[config.mk]
export PLATFORM = asap7
export DESIGN_NAME = logic_unit_pipe
export DESIGN_NICKNAME = d
export VERILOG_FILES = /design/src/rtl/logic_unit_pipe.sv
export SDC_FILE = /design/constraint.sdc
export NUM_CORES = 1
export LEC_CHECK = 0
export BUFFER_PORTS_ARGS = -buffer_cell BUFx2_ASAP7_75t_R
export CAP_MARGIN = 20
export CORE_ASPECT_RATIO = 1.25
export CORE_MARGIN = 1
export CORE_UTILIZATION = 50
export CORNER = TC
export DETAILED_ROUTE_END_ITERATION = 8
export PLACE_DENSITY = 0.77
export SETUP_SLACK_MARGIN = 20.0
export SLEW_MARGIN = 20
export SYNTH_ARGS = -nofsm -noshare
export SYNTH_HDL_FRONTEND = slang
export SYNTH_SLANG_ARGS = --single-unit
[constraint.sdc]
# times in ps, capacitances in fF
create_clock -name clk -period 610 [get_ports clk]
set_input_delay 30.5 -clock clk [delete_from_list [all_inputs] [get_ports clk]]
set_output_delay 30.5 -clock clk [all_outputs]
set_load 10 [all_outputs]
[src/rtl/logic_unit_pipe.sv]
// Bitwise logic unit: result + zero/parity computed at push, buffered in a 2-entry queue.
// One-cycle push-to-out_valid latency; in_ready/out_valid depend on registered occupancy only.
module logic_unit_pipe #(
  parameter int WIDTH = 8,
  parameter int CNT_W = 16
) (
  input  logic             clk,
  input  logic             rst_n,
  input  logic             in_valid,
  output logic             in_ready,
  input  logic [WIDTH-1:0] in_a,
  input  logic [WIDTH-1:0] in_b,
  input  logic [2:0]       in_op,
  output logic             out_valid,
  input  logic             out_ready,
  output logic [WIDTH-1:0] out_data,
  output logic             out_zero,
  output logic             out_parity,
  output logic [CNT_W-1:0] txn_count
);

  typedef struct packed {
    logic [WIDTH-1:0] data;
    logic             zero;
    logic             parity;
  } entry_t;

  localparam entry_t           ENTRY_RST = '{data: '0, zero: 1'b1, parity: 1'b0};
  localparam logic [CNT_W-1:0] CNT_ONE   = {{(CNT_W-1){1'b0}}, 1'b1};
  localparam logic [CNT_W-1:0] CNT_MAX   = {CNT_W{1'b1}};

  logic [1:0]       occ_q, occ_d;
  logic             wr_ptr_q, wr_ptr_d;
  logic             rd_ptr_q, rd_ptr_d;
  logic [CNT_W-1:0] cnt_q, cnt_d;
  entry_t           mem_q [2];

  logic [WIDTH-1:0] res;
  entry_t           new_entry;
  entry_t           head;
  logic             push;
  logic             pop;

  always_comb begin
    res = '0;
    case (in_op)
      3'b000: res = ~in_a;
      3'b001: res = in_a & in_b;
      3'b010: res = ~(in_a & in_b);
      3'b011: res = in_a | in_b;
      3'b100: res = ~(in_a | in_b);
      3'b101: res = in_a ^ in_b;
      3'b110: res = ~(in_a ^ in_b);
      3'b111: res = in_a;
      default: res = '0;
    endcase
  end

  assign new_entry = '{data: res, zero: (res == '0), parity: ^res};

  assign in_ready  = (occ_q != 2'd2);
  assign out_valid = (occ_q != 2'd0);
  assign push      = in_valid && in_ready;
  assign pop       = out_valid && out_ready;

  always_comb begin
    occ_d    = occ_q;
    wr_ptr_d = wr_ptr_q;
    rd_ptr_d = rd_ptr_q;
    cnt_d    = cnt_q;
    case ({push, pop})
      2'b10:   occ_d = occ_q + 2'd1;
      2'b01:   occ_d = occ_q - 2'd1;
      default: occ_d = occ_q;
    endcase
    if (push) wr_ptr_d = ~wr_ptr_q;
    if (pop) rd_ptr_d = ~rd_ptr_q;
    if (pop && (cnt_q != CNT_MAX)) cnt_d = cnt_q + CNT_ONE;
  end

  always_ff @(posedge clk or negedge rst_n) begin
    if (!rst_n) begin
      occ_q    <= 2'd0;
      wr_ptr_q <= 1'b0;
      rd_ptr_q <= 1'b0;
      cnt_q    <= '0;
      mem_q[0] <= ENTRY_RST;
      mem_q[1] <= ENTRY_RST;
    end else begin
      occ_q    <= occ_d;
      wr_ptr_q <= wr_ptr_d;
      rd_ptr_q <= rd_ptr_d;
      cnt_q    <= cnt_d;
      if (push) mem_q[wr_ptr_q] <= new_entry;
    end
  end

  // Empty queue shows the reset values regardless of stale storage.
  assign head       = mem_q[rd_ptr_q];
  assign out_data   = out_valid ? head.data   : '0;
  assign out_zero   = out_valid ? head.zero   : 1'b1;
  assign out_parity = out_valid ? head.parity : 1'b0;
  assign txn_count  = cnt_q;

endmodule

[asap7_excerpts/config.mk]
# Excerpt of asap7/config.mk
# The design's config.mk overrides what is set with ?=.
export DONT_USE_CELLS          = *x1p*_ASAP7* *xp*_ASAP7*
export DONT_USE_CELLS          += SDF* ICG*
export IO_PLACER_H             ?= M4
export IO_PLACER_V             ?= M5
export PLACE_DENSITY ?= 0.60
export MIN_ROUTING_LAYER       ?= M2
export MIN_CLK_ROUTING_LAYER   ?= M4
export MAX_ROUTING_LAYER       ?= M7
[asap7_excerpts/tech.lef]
# Excerpt of asap7/lef/asap7_tech_1x_201209.lef
LAYER M1
  TYPE ROUTING ;
  DIRECTION VERTICAL ;
  PITCH 0.036 ;
  WIDTH 0.018 ;
END M1
LAYER M2
  TYPE ROUTING ;
  DIRECTION HORIZONTAL ;
  WIDTH 0.018 ;
  PITCH 0.045 0.036 ;
END M2
LAYER M3
  TYPE ROUTING ;
  DIRECTION VERTICAL ;
  PITCH 0.036 ;
  WIDTH 0.018 ;
END M3
LAYER M4
  TYPE ROUTING ;
  DIRECTION HORIZONTAL ;
  PITCH 0.048 ;
  WIDTH 0.024 ;
END M4
LAYER M5
  TYPE ROUTING ;
  DIRECTION VERTICAL ;
  PITCH 0.048 ;
  WIDTH 0.024 ;
END M5
LAYER M6
  TYPE ROUTING ;
  DIRECTION HORIZONTAL ;
  PITCH 0.064 ;
  WIDTH 0.032 ;
END M6
LAYER M7
  TYPE ROUTING ;
  DIRECTION VERTICAL ;
  PITCH 0.064 ;
  WIDTH 0.032 ;
  TYPE ROUTING ;
  DIRECTION VERTICAL ;
END M7
# Excerpt of asap7/lef/asap7sc7p5t_28_R_1x_220121a.lef
SITE asap7sc7p5t
  CLASS CORE ;
  SIZE 0.054 BY 0.270 ;
END asap7sc7p5t
[asap7_excerpts/setRC.tcl]
# Excerpt of asap7/setRC.tcl
# Resistance in kohm and capacitance in fF, per um of wire. Final timing uses extracted values instead.
set_layer_rc -layer M2 -resistance 4.62311E-02 -capacitance 1.84542E-01
set_layer_rc -layer M3 -resistance 3.63251E-02 -capacitance 1.53955E-01
set_layer_rc -layer M4 -resistance 2.03083E-02 -capacitance 1.89434E-01
set_layer_rc -layer M5 -resistance 1.93005E-02 -capacitance 1.71593E-01
set_layer_rc -layer M6 -resistance 1.18619E-02 -capacitance 1.76146E-01
set_layer_rc -layer M7 -resistance 1.25311E-02 -capacitance 1.47030E-01
set_wire_rc -signal -resistance 3.23151E-02 -capacitance 1.73323E-01
set_wire_rc -clock -resistance 5.13971E-02 -capacitance 1.44549E-01
[asap7_excerpts/cells.lib]
/* Excerpt of the cell library that the flow read, with its values unchanged. It holds, for a
   selection of cell families, the type with the most total area after synthesis of run 1. It also
   covers part of the worst setup path after layout of run 1. Some of that path's arcs have their
   delay table, with only the index points near the path's slews and loads. Where several tables fit
   an arc's edges, the slowest sets its delay; tables that set no delay on this path are left out.
   The other tables are samples, cut to their first index points. Units and nominal conditions, the
   same in each file, are given once. Everything else is left out. */
/* asap7/lib/NLDM/asap7sc7p5t_INVBUF_RVT_TT_nldm_220122.lib.gz */
library (asap7sc7p5t_INVBUF_RVT_TT_nldm_211120) {
  delay_model : table_lookup;
  capacitive_load_unit (1,ff);
  leakage_power_unit : "1pW";
  time_unit : "1ps";
  voltage_unit : "1V";
  input_threshold_pct_fall : 50;
  input_threshold_pct_rise : 50;
  nom_temperature : 25;
  nom_voltage : 0.7;
  output_threshold_pct_fall : 50;
  output_threshold_pct_rise : 50;
  slew_lower_threshold_pct_fall : 10;
  slew_lower_threshold_pct_rise : 10;
  slew_upper_threshold_pct_fall : 90;
  slew_upper_threshold_pct_rise : 90;
  operating_conditions (PVT_0P7V_25C) {
    process : 1;
    temperature : 25;
    voltage : 0.7;
  }
  cell (INVx1_ASAP7_75t_R) {
    area : 0.04374;
    leakage_power () {
      value : 51.1588;
    }
    pin (Y) {
      direction : output;
      function : "!A";
      max_capacitance : 46.08;
    }
    pin (A) {
      direction : input;
      capacitance : 0.619928;
    }
  }
}
/* asap7/lib/NLDM/asap7sc7p5t_OA_RVT_TT_nldm_211120.lib.gz */
library (asap7sc7p5t_OA_RVT_TT_nldm_211120) {
  cell (OA21x2_ASAP7_75t_R) {
    area : 0.10206;
    leakage_power () {
      value : 177.822;
    }
    pin (Y) {
      direction : output;
      function : "(A1 * B) + (A2 * B)";
      max_capacitance : 92.16;
    }
    pin (A1) {
      direction : input;
      capacitance : 0.554684;
    }
    pin (A2) {
      direction : input;
      capacitance : 0.584891;
    }
    pin (B) {
      direction : input;
      capacitance : 0.572654;
    }
  }
}
/* asap7/lib/NLDM/asap7sc7p5t_SEQ_RVT_TT_nldm_220123.lib */
library (asap7sc7p5t_SEQ_RVT_TT_nldm_220123) {
  lu_table_template (delay_template_7x7) {
    variable_1 : input_net_transition;
    variable_2 : total_output_net_capacitance;
  }
  power_lut_template (passive_power_template_7x1) {
    variable_1 : input_transition_time;
  }
  cell (DFFASRHQNx1_ASAP7_75t_R) {
    area : 0.37908;
    leakage_power () {
      value : 288.555;
    }
    pin (QN) {
      direction : output;
      function : "IQN";
      max_capacitance : 46.08;
      timing () {
        related_pin : "CLK";
        timing_sense : non_unate;
        timing_type : rising_edge;
        cell_fall (delay_template_7x7) {
          index_1 ("10, 20, 40");
          index_2 ("2.88, 5.76");
          values ( \
            "68.9454, 82.3745", \
            "72.3062, 85.7377", \
            "77.9739, 91.4094" \
          );
        }
      }
    }
    pin (CLK) {
      direction : input;
      capacitance : 0.462899;
      internal_power () {
        when : "(!D * !RESETN * !SETN * !QN)";
        rise_power (passive_power_template_7x1) {
          index_1 ("5, 10, 20");
          values ( \
            "0.267014, 0.264108, 0.259228" \
          );
        }
      }
    }
    pin (D) {
      direction : input;
      capacitance : 0.561679;
    }
    pin (RESETN) {
      direction : input;
      capacitance : 0.73979;
    }
    pin (SETN) {
      direction : input;
      capacitance : 1.07945;
    }
    ff (IQN,IQNN) {
      clear : "!SETN";
      clocked_on : "CLK";
      next_state : "!D";
      preset : "!RESETN";
    }
  }
}
/* asap7/lib/NLDM/asap7sc7p5t_SIMPLE_RVT_TT_nldm_211120.lib.gz */
library (asap7sc7p5t_SIMPLE_RVT_TT_nldm_211120) {
  lu_table_template (delay_template_7x7_x1) {
    variable_1 : input_net_transition;
    variable_2 : total_output_net_capacitance;
  }
  power_lut_template (power_template_7x7_x1) {
    variable_1 : input_transition_time;
    variable_2 : total_output_net_capacitance;
  }
  cell (NAND2x1_ASAP7_75t_R) {
    area : 0.08748;
    leakage_power () {
      value : 91.2355;
    }
    pin (Y) {
      direction : output;
      function : "(!A) + (!B)";
      max_capacitance : 46.08;
      internal_power () {
        related_pin : "B";
        rise_power (power_template_7x7_x1) {
          index_1 ("5, 10, 20");
          index_2 ("0.72, 1.44, 2.88");
          values ( \
            "0.193895, 0.201608, 0.207855", \
            "0.186267, 0.19231, 0.1993", \
            "0.178721, 0.183319, 0.190284" \
          );
        }
      }
    }
    pin (A) {
      direction : input;
      capacitance : 0.990183;
    }
    pin (B) {
      direction : input;
      capacitance : 0.990331;
    }
  }
  cell (NAND2x2_ASAP7_75t_R) {
    area : 0.1458;
    pin (Y) {
      direction : output;
      function : "(!A) + (!B)";
      max_capacitance : 92.16;
      timing () {
        related_pin : "B";
        timing_sense : negative_unate;
        timing_type : combinational;
        cell_rise (delay_template_7x7_x1) {
          index_1 ("10, 20, 40");
          index_2 ("2.88, 5.76");
          values ( \
            "13.3457, 19.2224", \
            "16.9193, 22.8014", \
            "22.6464, 30.0821" \
          );
        }
      }
    }
    pin (A) {
      direction : input;
      capacitance : 1.92205;
    }
    pin (B) {
      direction : input;
      capacitance : 2.03952;
    }
  }
  cell (OR3x1_ASAP7_75t_R) {
    area : 0.08748;
    pin (Y) {
      direction : output;
      function : "(A) + (B) + (C)";
      max_capacitance : 46.08;
      timing () {
        related_pin : "B";
        timing_sense : positive_unate;
        timing_type : combinational;
        cell_fall (delay_template_7x7_x1) {
          index_1 ("10, 20, 40, 80");
          index_2 ("2.88, 5.76, 11.52");
          values ( \
            "38.094, 48.3869, 67.5059", \
            "40.4876, 50.7821, 69.9154", \
            "45.0603, 55.3883, 74.5117", \
            "52.2006, 62.8343, 82.1971" \
          );
        }
      }
      timing () {
        related_pin : "C";
        timing_sense : positive_unate;
        timing_type : combinational;
        cell_rise (delay_template_7x7_x1) {
          index_1 ("10, 20");
          index_2 ("0.72, 1.44, 2.88");
          values ( \
            "16.0139, 19.159, 25.0419", \
            "19.1532, 22.2542, 28.1275" \
          );
        }
      }
    }
    pin (A) {
      direction : input;
      capacitance : 0.591509;
    }
    pin (B) {
      direction : input;
      capacitance : 0.553062;
    }
    pin (C) {
      direction : input;
      capacitance : 0.553348;
    }
  }
  cell (OR3x2_ASAP7_75t_R) {
    area : 0.10206;
    pin (Y) {
      direction : output;
      function : "(A) + (B) + (C)";
      max_capacitance : 92.16;
      timing () {
        related_pin : "C";
        timing_sense : positive_unate;
        timing_type : combinational;
        cell_rise (delay_template_7x7_x1) {
          index_1 ("20, 40");
          index_2 ("1.44, 2.88, 5.76");
          values ( \
            "21.5218, 24.7699, 30.7631", \
            "26.9365, 30.2379, 36.2818" \
          );
        }
      }
    }
    pin (A) {
      direction : input;
      capacitance : 0.59146;
    }
    pin (B) {
      direction : input;
      capacitance : 0.551112;
    }
    pin (C) {
      direction : input;
      capacitance : 0.58047;
    }
  }
  cell (OR5x1_ASAP7_75t_R) {
    area : 0.11664;
    pin (Y) {
      direction : output;
      function : "(A) + (B) + (C) + (D) + (E)";
      max_capacitance : 46.08;
      timing () {
        related_pin : "D";
        timing_sense : positive_unate;
        timing_type : combinational;
        cell_fall (delay_template_7x7_x1) {
          index_1 ("10, 20, 40");
          index_2 ("1.44, 2.88");
          values ( \
            "50.3696, 57.6235", \
            "52.3726, 59.6515", \
            "55.9351, 63.1926" \
          );
        }
      }
    }
    pin (A) {
      direction : input;
      capacitance : 0.516661;
    }
    pin (B) {
      direction : input;
      capacitance : 0.469667;
    }
    pin (C) {
      direction : input;
      capacitance : 0.468006;
    }
    pin (D) {
      direction : input;
      capacitance : 0.468636;
    }
    pin (E) {
      direction : input;
      capacitance : 0.505944;
    }
  }
  cell (XNOR2x2_ASAP7_75t_R) {
    area : 0.16038;
    pin (Y) {
      direction : output;
      function : "(A * B) + (!A * !B)";
      max_capacitance : 92.16;
      timing () {
        related_pin : "B";
        timing_sense : positive_unate;
        timing_type : combinational;
        when : "A";
        cell_rise (delay_template_7x7_x1) {
          index_1 ("5, 10, 20, 40");
          index_2 ("1.44, 2.88, 5.76");
          values ( \
            "22.3553, 26.1395, 32.61", \
            "23.8582, 27.6292, 34.0974", \
            "27.1661, 30.9165, 37.3785", \
            "33.0188, 36.8211, 43.2759" \
          );
        }
      }
    }
    pin (A) {
      direction : input;
      capacitance : 0.972655;
    }
    pin (B) {
      direction : input;
      capacitance : 0.940348;
    }
  }
}
# [Cells and area after synthesis of run 1, for the excerpt's cell types]
[synth_cells_by_type] lib_cell="DFFASRHQNx1" n=40 area_um2=15.163
[synth_cells_by_type] lib_cell="NAND2x1" n=41 area_um2=3.587
[synth_cells_by_type] lib_cell="OA21x2" n=31 area_um2=3.164
[synth_cells_by_type] lib_cell="INVx1" n=50 area_um2=2.187
[synth_cells_by_type] lib_cell="XNOR2x2" n=13 area_um2=2.085
[synth_cells_by_type] lib_cell="OR3x1" n=19 area_um2=1.662
[synth_cells_by_type] lib_cell="NAND2x2" n=2 area_um2=0.292
[synth_cells_by_type] lib_cell="OR5x1" n=2 area_um2=0.233
[synth_cells_by_type] lib_cell="OR3x2" n=1 area_um2=0.102
[synth_cells_by_type] lib_cell="other types (26)" n=149 area_um2=17.773
[synth_cells_by_type] lib_cell="all cells" n=348 area_um2=46.248

# [Cell delays on the worst setup path of the routed design of run 1]
# Loads are pin plus wire capacitance. Wire resistance can move a delay away from a plain table lookup.
[layout_launch] path_kind="reg2reg" launch_clock_arrival_ps=53.9
[layout_arcs] lib_cell="DFFASRHQNx1" arc="CLK to QN" edge_in_out="rise to fall" wire_delay_in_ps=0.0 input_slew_ps=34.2 fanout=4 load_cap_fF=3.58 arc_delay_ps=79.4
[layout_arcs] lib_cell="OR4x1" arc="B to Y" edge_in_out="fall to fall" wire_delay_in_ps=0.6 input_slew_ps=44.1 fanout=4 load_cap_fF=2.86 arc_delay_ps=53.4
[layout_arcs] lib_cell="OR3x1" arc="B to Y" edge_in_out="fall to fall" wire_delay_in_ps=0.3 input_slew_ps=29.6 fanout=5 load_cap_fF=3.79 arc_delay_ps=45.6
[layout_arcs] lib_cell="OR5x1" arc="D to Y" edge_in_out="fall to fall" wire_delay_in_ps=0.7 input_slew_ps=33.9 fanout=1 load_cap_fF=2.20 arc_delay_ps=58.6
[layout_arcs] lib_cell="NAND2x2" arc="B to Y" edge_in_out="fall to rise" wire_delay_in_ps=0.2 input_slew_ps=27.9 fanout=6 load_cap_fF=4.94 arc_delay_ps=23.3
[layout_arcs] lib_cell="OR3x2" arc="C to Y" edge_in_out="rise to rise" wire_delay_in_ps=0.8 input_slew_ps=30.4 fanout=4 load_cap_fF=3.34 arc_delay_ps=28.4
[layout_arcs] lib_cell="OR3x1" arc="C to Y" edge_in_out="rise to rise" wire_delay_in_ps=0.4 input_slew_ps=19.0 fanout=2 load_cap_fF=1.71 arc_delay_ps=23.0
[layout_arcs] lib_cell="XNOR2x2" arc="B to Y" edge_in_out="rise to rise" wire_delay_in_ps=0.2 input_slew_ps=19.1 fanout=1 load_cap_fF=0.71 arc_delay_ps=25.0
[layout_path_end] arrival_time_ps=393.8 t_required_ps=647.2 path_slack_ps=253.4

==> results.cfg, run 1 <==
[outcome]
status = complete, no violations

[logic_synthesis]
yosysWarnings = 1
mappedNetlistArea_um2 = 46.2
ys_types = 35
synth.avg_cell_area_um2 = 0.133
synth-async-reset-ratio_pct = 100
ys.flop_type = DFFASRHQNx1
syn_inst = 348
yosysSeqAreaShare_pct = 32.8
synth_seq_cells = 40

[hold_path]
min_path_type = in -> async

[critical_path]
r2r_setup_slack_ps = 253
max_stage_delay_ps = 79
timing.rr.start = txn_count[1]
path_buf_inv = 0
slowest_stage = DFFASRHQNx1
critical-path-top-delay-family = simple AND/OR/NAND/NOR gates
cp_common_cell = OR3x1
critPathKind = reg -> reg
critPathCaptureType = flop
r2r_cells = 7
worstPathCellList = OR4x1, OR3x1, OR5x1, NAND2x2, OR3x2, OR3x1, XNOR2x2
critPathArrivalTime_ps = 394
reg2reg_to = txn_count[8]
start_kind = flop
cp_max_fo = 6
cp_data_required_time_ps = 647

[sta]
rsz0062_at_grt = false
period_share_pct = 58.5
slew_headroom_pct = 44.8
drv_slew = 0
setup_viol = 0
fin_crit_ps = 357
hold_viol = 0
fin_skew_ps = 4.96
fin_setup_tns_ps = 0
max_slew.worst_pin.slew_ps = 177
max_freq_mhz = 2800

[final_layout]
nFillCells = 487
multi_input_area_um2 = 27.3
design_area_um2 = 53.1
diodes = 0
final_nets = 452
drive_above_1_share_pct = 35.4
ff_latch_area_um2 = 15.2
area_growth_syn_to_layout_pct = 14.8

[floorplanning]
die_h_um = 12.8
rows = 39
die_w_um = 10.6
fp.dieArea_um2 = 135
initial_utilization_pct = 51.5
core_area_um2 = 89.8
pin_count = 51

[route]
drc_errors = 0
dr_total_vias = 3293
dr.first_iter.drc_count = 40
wl_per_cell_um = 1.55
drt-pass1-iter-count = 4
wl_m2_um = 273
wl_m3_um = 424
dr_wl_m4_um = 58
wirelength_um = 785
drtAntennaViolNets = 0
via_per_inst = 6.50

[clock_network]
clk_pin_slew_ps = 34
cts_resized = 0
cts_sinks = 40
holdBufCountCts = 0
clockBufferDepth = 2
cts_setup_buffers = 0
htreeDepth = 2
root_buffer = BUFx2
cts_tree = built
cts_buffers = 5
clock_latency_ps = 54

[placement]
gp_congestion = 0.549
portBuffers = 50
dpl.hpwl_um = 628
post_dp_cell_area_um2 = 52.4

[pwr]
ir_drop_mv = 2.70
p_per_area_nw_per_um2 = 7980
p_int_mw = 0.225
power.static_leakage_nw = 34.8
p_comb_share_pct = 57.5
power_switching_mw = 0.198
sw_frac_of_total_pct = 46.8
seqPwrFrac_pct = 32.4
clockPowerShare_pct = 10.1

[global_routing]
grt_first_pass_wirelength_um = 1300
grt_pass1_vias = 3018
grt_max_degree = 41
grt_usage_pct = 7.26
overflow = 0

[flow_run]
drv_cap = 0
==> sequential cells by signal, summed over array words and instances (netlist names) <==
| register | count |
|---|---|
| occ_q | 2 |
| wr_ptr_q | 1 |
| mem_q | 20 |
| txn_count | 16 |
| rd_ptr_q | 1 |
==> cells in the mapped netlist (4+ instances only) <==
cell type	n	area, um^2
AND2x2	8	0.700
AND3x1	9	0.787
AO211x2	8	1.87
AO21x1	24	2.10
AO22x1	4	0.525
AOI211x1	4	0.700
AOI221x1	6	1.22
AOI22x1	8	1.17
BUFx2	10	0.729
DFFASRHQNx1	40	15.2
INVx1	50	2.19
NAND2x1	41	3.59
NOR2x1	8	0.700
OA211x2	16	1.87
OA21x2	31	3.16
OAI21x1	6	0.700
OR2x2	11	0.962
OR3x1	19	1.66
OR4x1	5	0.510
XNOR2x1	5	0.875
XNOR2x2	13	2.08
==> through the flow <==
step / std cells / setup slack, ps / hold WS [ps] / utilization [%] / total power [mW]
final: 507 / 253 / 1.72 / 59.1 / 0.424
after global routing: 507 / 242 / 4.74 / 59.1 / 0.438
after CTS: 507 / 255 / 4.05 / 59.1 / 0.426
after detailed placement: 500 / 222 / 62.9 / 58.3 / 0.385
after global placement: 500 / 229 / 60.5 / 58.3 / 0.382
after floorplan: 387 / 283 / 3.83 / - / 0.347
==> routing by layer <==
layer  GRT usage (%)  vias up  part of all wire, %
M1                 -     1315                    -
M2              14.4     1789                   35
M3              16.4      154                   54
M4              1.87       33                  7.4
M5              2.57        2                  3.6
M6                 0        0                    0
M7                 0        -                    0
==> how the worst max path moves through the flow <==
stage	from	end	cells past startpoint
floorplan	txn_count[1]	txn_count[8]	7
global placement	in_op[0]	mem_q[1]	8
detailed placement	in_op[0]	mem_q[1]	8
CTS	txn_count[1]	txn_count[8]	7
global route	txn_count[1]	txn_count[8]	7
finish	txn_count[1]	txn_count[8]	7
==> logic make-up (layout without fill, tap and decap cells) <==
kind of cell	count (synthesis)	count (layout)	share of synthesized area [%]
xor gates and xnor gates	18	18	6.40
and+or+nand+nor	106	106	20.6
AOI/OAI and AO/OA	117	117	32.0
other	1	40	0.0946
DFF	40	40	32.8
buffers and inverters	66	108	8.10
==> placed cells by master (no fill, tap or decap), drive strengths merged <==
| cell type | synthesis | final |
|---|---|---|
| OA211 | 16 | 16 |
| OA31 | 2 | 2 |
| TIEHI | 1 | 40 |
| AO32 | 2 | 2 |
| NOR2 | 8 | 8 |
| AOI211 | 4 | 4 |
| AO211 | 8 | 8 |
| INV | 51 | 51 |
| OR2 | 11 | 11 |
| AO21 | 24 | 24 |
| OA21 | 31 | 31 |
| AOI22 | 8 | 8 |
| AOI21 | 2 | 2 |
| OAI21 | 6 | 6 |
| OR3 | 20 | 20 |
| BUF | 15 | 57 |
| NAND2 | 43 | 43 |
| AO221 | 2 | 2 |
| AO22 | 6 | 6 |
| AND2 | 8 | 8 |
| OR4 | 5 | 5 |
| AND3 | 9 | 9 |
| AOI221 | 6 | 6 |
| XNOR2 | 18 | 18 |
| DFFASRHQN | 40 | 40 |
| OR5 | 2 | 2 |
==> worst reg2reg max path, stage by stage, from the launching register on <==
cell and delay [ps]:
DFFASRHQNx1 79, OR4x1 54, OR3x1 46, OR5x1 59, NAND2x2 24, OR3x2 29
OR3x1 23, XNOR2x2 25
==> power groups by stage <==
stage	logic, mW	registers, mW	clock network (mW)
final	0.244	0.137	0.0427
after global routing	0.253	0.139	0.0458
after CTS	0.245	0.138	0.0434
after detailed placement	0.245	0.140	0
after global placement	0.242	0.139	0
after floorplan	0.216	0.131	0
==> area by class of cell <==
type	instances	share of cell area, %
Multi-Input combinational cell	241	51.4
Sequential cell	40	28.6
Timing Repair Buffer	50	6.86
Tap cell	78	4.28
Inverter	51	4.26
Tie cell	40	3.29
Clock buffer	7	1.35
(Power assumes the default switching activity.)
==> inputs of run 2 (changes only) <==
--- a/config.mk
+++ b/config.mk
@@ -12,7 +12,7 @@
 export CORE_UTILIZATION = 50
 export CORNER = TC
 export DETAILED_ROUTE_END_ITERATION = 8
-export PLACE_DENSITY = 0.77
+export PLACE_DENSITY = 0.79
 export SETUP_SLACK_MARGIN = 20.0
 export SLEW_MARGIN = 20
 export SYNTH_ARGS = -nofsm -noshare
==> constraint.sdc (replaced) <==
# times in ps, capacitances in fF
create_clock -name clk -period 290 [get_ports clk]
set_input_delay 14.5 -clock clk [delete_from_list [all_inputs] [get_ports clk]]
set_output_delay 14.5 -clock clk [all_outputs]
set_load 10 [all_outputs]
==> results.cfg, run 2 (synthesis gave the netlist of run 1 again) <==
[outcome]
status = complete, but fails checks
violations = setup timing

[sta]
drv_slew = 0
max_freq_mhz = 3370
hold_viol = 0
whs_ps = 1.80
max_slew.worst_pin.slew_ps = 175
fin_setup_tns_ps = -12.4
setup_viol = 5
rsz0062_at_grt = true
slew_headroom_pct = 45.2
fin_crit_ps = 297
fin_skew_ps = 5.82
final.setup.worst_slack_ps = -6.98
period_share_pct = 102

[critical_path]
cp_max_fo = 4
reg2reg_to = txn_count[13]
cp_data_required_time_ps = 327
timing.rr.start = txn_count[3]
critPathKind = reg -> reg
critPathCaptureType = flop
critPathArrivalTime_ps = 334
start_kind = flop
r2r_setup_slack_ps = -7
r2r_cells = 6

[placement]
post_dp_cell_area_um2 = 57.4
dpl.hpwl_um = 688
pre_cts_ws_ps = -17.6
dp_cells = 552
gp_congestion = 0.529
portBuffers = 50

[pwr]
power_switching_mw = 0.438
clockPowerShare_pct = 9.1
p_int_mw = 0.542
power.static_leakage_nw = 44.3
p_comb_share_pct = 63.3
ir_drop_mv = 4.02
sw_frac_of_total_pct = 44.7
seqPwrFrac_pct = 27.5
p_per_area_nw_per_um2 = 16500
design_power_total_mw = 0.981

[hold_path]
hold_start = out_ready
min_path_type = in -> reg
worstHoldEndpoint = txn_count[10]
whs_path_depth = 4

[final_layout]
largest_reg_flops = 20
diodes = 0
area_growth_syn_to_layout_pct = 28.7
utilization_pct = 66.3
mostFrequentLayoutCell = BUFx3
nFillCells = 459
drive_above_1_share_pct = 45.1
top_register = mem_q
fin_cells = 570
design_area_um2 = 59.5
final_cell_mix = BUFx3, INVx1, BUFx2
final_nets = 515

[floorplanning]
core_area_um2 = 89.8
rows = 39
initial_utilization_pct = 51.5
die_w_um = 10.6
fp.dieArea_um2 = 135
die_h_um = 12.8
pin_count = 51

[route]
drtAntennaViolNets = 0
dr.first_iter.drc_count = 42
drc_errors = 0
wl_per_cell_um = 1.48
wirelength_um = 842
dr_total_vias = 3551
via_per_inst = 6.23
drt-pass1-iter-count = 4

[clock_network]
cts_sinks = 40
clockBufferDepth = 2
root_buffer = BUFx2
clk_pin_slew_ps = 35
htreeDepth = 2
cts_tree = built
clock_latency_ps = 53
cts_buffers = 5

[global_routing]
grt_first_pass_wirelength_um = 1430
grt_pass1_vias = 3430
grt_max_degree = 41
grt_usage_pct = 7.79
overflow = 0

[flow_run]
drv_cap = 0
run 2: critical path: stages (launching register included):
cell and delay, ps:
DFFASRHQNx1 71, OR4x1 43, OR3x1 33, BUFx3 20, OR4x1 43, OR3x1 38, XNOR2x2 32
run 2: cell type report:
class | count | area, um^2 | area share (%)
Clock buffer | 7 | 0.714 | 1.20
Inverter | 51 | 2.27 | 3.82
Multi-Input combinational cell | 241 | 27.6 | 46.3
Sequential cell | 40 | 15.2 | 25.5
Tap cell | 78 | 2.27 | 3.82
Tie cell | 40 | 1.75 | 2.94
Timing Repair Buffer | 113 | 9.80 | 16.5
run 2: how the worst max path moves through the flow:
stage / slack, ps / depth (start not counted) / to / startpoint
2_1_floorplan: -35 / 7 / txn_count[8] / txn_count[0]
3_3_place_gp: -12 / 7 / txn_count[8] / txn_count[6]
3_5_place_dp: -18 / 7 / txn_count[8] / txn_count[6]
4_1_cts: -10 / 7 / txn_count[8] / txn_count[1]
5_1_grt: -14 / 6 / txn_count[13] / txn_count[3]
6_report: -7 / 6 / txn_count[13] / txn_count[3]
run 2: routing by layer:
| metal | part of all wire (%) | track usage [%] | routed length, um | up-vias |
|---|---|---|---|---|
| M7 | 0 | 0 | 0 | - |
| M1 | - | - | - | 1442 |
| M4 | 7.8 | 1.96 | 66 | 22 |
| M5 | 1.9 | 1.89 | 16 | 0 |
| M3 | 56 | 18.6 | 474 | 154 |
| M6 | 0 | 0 | 0 | 0 |
| M2 | 34 | 14.9 | 285 | 1933 |
run 2: power by group through the flow:
| stage | Sequential [mW] | Clock [mW] | Combinational (mW) |
|---|---|---|---|
| global route | 0.273 | 0.0949 | 0.643 |
| global placement | 0.279 | 0 | 0.578 |
| floorplan | 0.277 | 0 | 0.458 |
| CTS | 0.270 | 0.0899 | 0.601 |
| detailed placement | 0.280 | 0 | 0.585 |
| finish | 0.270 | 0.0896 | 0.621 |
run 2: repair_timing:
item                                   CTS  global route
resized for setup                        3            10
cloned                                   0             0
pin swaps                               15             9
hold buffers                             3             0
setup buffers                            4             4
endpoints found under the hold margin   39             0
setup endpoints to repair               21            26
==> inputs of run 3 (changes only) <==
--- a/config.mk
+++ b/config.mk
@@ -13,6 +13,7 @@
 export CORNER = TC
 export DETAILED_ROUTE_END_ITERATION = 8
 export PLACE_DENSITY = 0.79
+export RECOVER_POWER = 100
 export SETUP_SLACK_MARGIN = 20.0
 export SLEW_MARGIN = 20
 export SYNTH_ARGS = -nofsm -noshare
==> results.cfg, run 3 (synthesis gave the netlist of run 1 again) <==
[global_routing]
grt_usage_pct = 7.79
grt_pass1_vias = 3430
grt_first_pass_wirelength_um = 1430
grt_max_degree = 41
overflow = 0

[critical_path]
critPathKind = reg -> reg
worstPathCellList = OR4x1, OR3x1, BUFx3, OR4x1, OR3x1, XNOR2x2
critPathCaptureType = flop
path_buf_inv = 1
critPathArrivalTime_ps = 334
cp_max_fo = 4
max_stage_delay_ps = 71
cp_data_required_time_ps = 327
cp_num_cells = 6
start_kind = flop
critical-path-top-delay-family = simple AND/OR/NAND/NOR gates
slowest_stage = DFFASRHQNx1
r2r_cells = 6

[route]
drt-pass1-iter-count = 4
wirelength_um = 844
dr_total_vias = 3566
dr.first_iter.drc_count = 43
wl_m3_um = 472
wl_m2_um = 285
wl_per_cell_um = 1.48
via_per_inst = 6.26
drtAntennaViolNets = 0
drc_errors = 0
dr_wl_m4_um = 68

[pwr]
seqPwrFrac_pct = 27.9
ir_drop_mv = 3.99
power.static_leakage_nw = 43.0
p_comb_share_pct = 62.7
clockPowerShare_pct = 9.3
power_switching_mw = 0.434
sw_frac_of_total_pct = 45.2
p_per_area_nw_per_um2 = 16300
p_int_mw = 0.526
design_power_total_mw = 0.960

[floorplanning]
rows = 39
die_w_um = 10.6
fp.dieArea_um2 = 135
pin_count = 51
die_h_um = 12.8
core_area_um2 = 89.8
initial_utilization_pct = 51.5

[sta]
whs_ps = 2.41
rsz0062_at_grt = true
slew_headroom_pct = 45.4
fin_setup_tns_ps = -12.7
max_freq_mhz = 3360
setup_viol = 5
hold_viol = 0
fin_skew_ps = 5.82
drv_slew = 0
period_share_pct = 103
final.setup.worst_slack_ps = -7.52
max_slew.worst_pin.slew_ps = 175
fin_crit_ps = 298

[hold_path]
min_path_type = in -> reg
whs_path_depth = 4

[flow_run]
drv_cap = 0

[final_layout]
drive_above_1_share_pct = 44.5
area_growth_syn_to_layout_pct = 27.5
final_cell_mix = BUFx2, INVx1, BUFx3
largest_reg_flops = 20
mostFrequentLayoutCell = BUFx2
diodes = 0
final_nets = 515
top_register = mem_q

[placement]
gp_congestion = 0.529
dpl.hpwl_um = 688
portBuffers = 50

[clock_network]
cts_sinks = 40
clock_latency_ps = 54
htreeDepth = 2
clockBufferDepth = 2
root_buffer = BUFx2
cts_buffers = 5
clk_pin_slew_ps = 35
cts_tree = built

[outcome]
violations = setup timing
status = complete, but fails checks
[run 3: final timing paths]
check,from,slack (ps),to
setup / recovery,txn_count[3],-8,txn_count[13]
min in group asynchronous,rst_n,5,txn_count[2]
hold reg to reg,txn_count[14],61,txn_count[14]
max in group asynchronous,rst_n,208,mem_q[11]
hold / removal,out_ready,2,txn_count[10]
setup reg to reg,txn_count[3],-8,txn_count[13]
[run 3: layout make-up]
class,count,area [um^2]
repair buffers,113,9.35
inverters,51,2.26
clock buffers,7,0.714
fillers,473,30.9
tie cells,40,1.75
multi-input cells,241,27.4
flip-flops and latches,40,15.2
well taps,78,2.27
[run 3: what timing repair did]
action	4_1_cts	5_1_grt
endpoints found under the hold margin	39	0
setup endpoints to repair	21	26
hold buffers	3	0
pin swaps	15	9
setup buffers	4	4
resized for setup	3	10
[run 3: per-stage QoR]
stage          util (%)  instances  setup slack (ps)  instance area (um^2)
2_1_floorplan         -        387             -34.7                  48.2
3_3_place_gp       63.9        552             -12.3                  57.4
3_5_place_dp       63.9        552             -17.6                  57.4
4_1_cts            65.5        566             -10.3                  58.8
5_1_grt            65.6        570             -13.7                  58.9
6_report           65.6        570             -7.52                  58.9
[run 3: metal layers]
metal  share of wire, %  track usage (%)
M6                    0                0
M3                   56             18.6
M5                  1.9             1.89
M7                    0                0
M4                  8.1             1.96
M2                   34             14.9
[run 3: power groups by stage]
| stage | sequential, mW | combinational, mW | clock, mW |
|---|---|---|---|
| 2_1_floorplan | 0.277 | 0.458 | 0 |
| 3_3_place_gp | 0.279 | 0.578 | 0 |
| 3_5_place_dp | 0.280 | 0.585 | 0 |
| 4_1_cts | 0.270 | 0.601 | 0.0899 |
| 5_1_grt | 0.271 | 0.624 | 0.0949 |
| 6_report | 0.268 | 0.602 | 0.0894 |
[run 3: worst reg2reg max path, stage delays in order, from the launching register on]
cell and delay [ps]:
DFFASRHQNx1 71, OR4x1 43, OR3x1 33, BUFx3 20, OR4x1 43, OR3x1 38
XNOR2x2 32
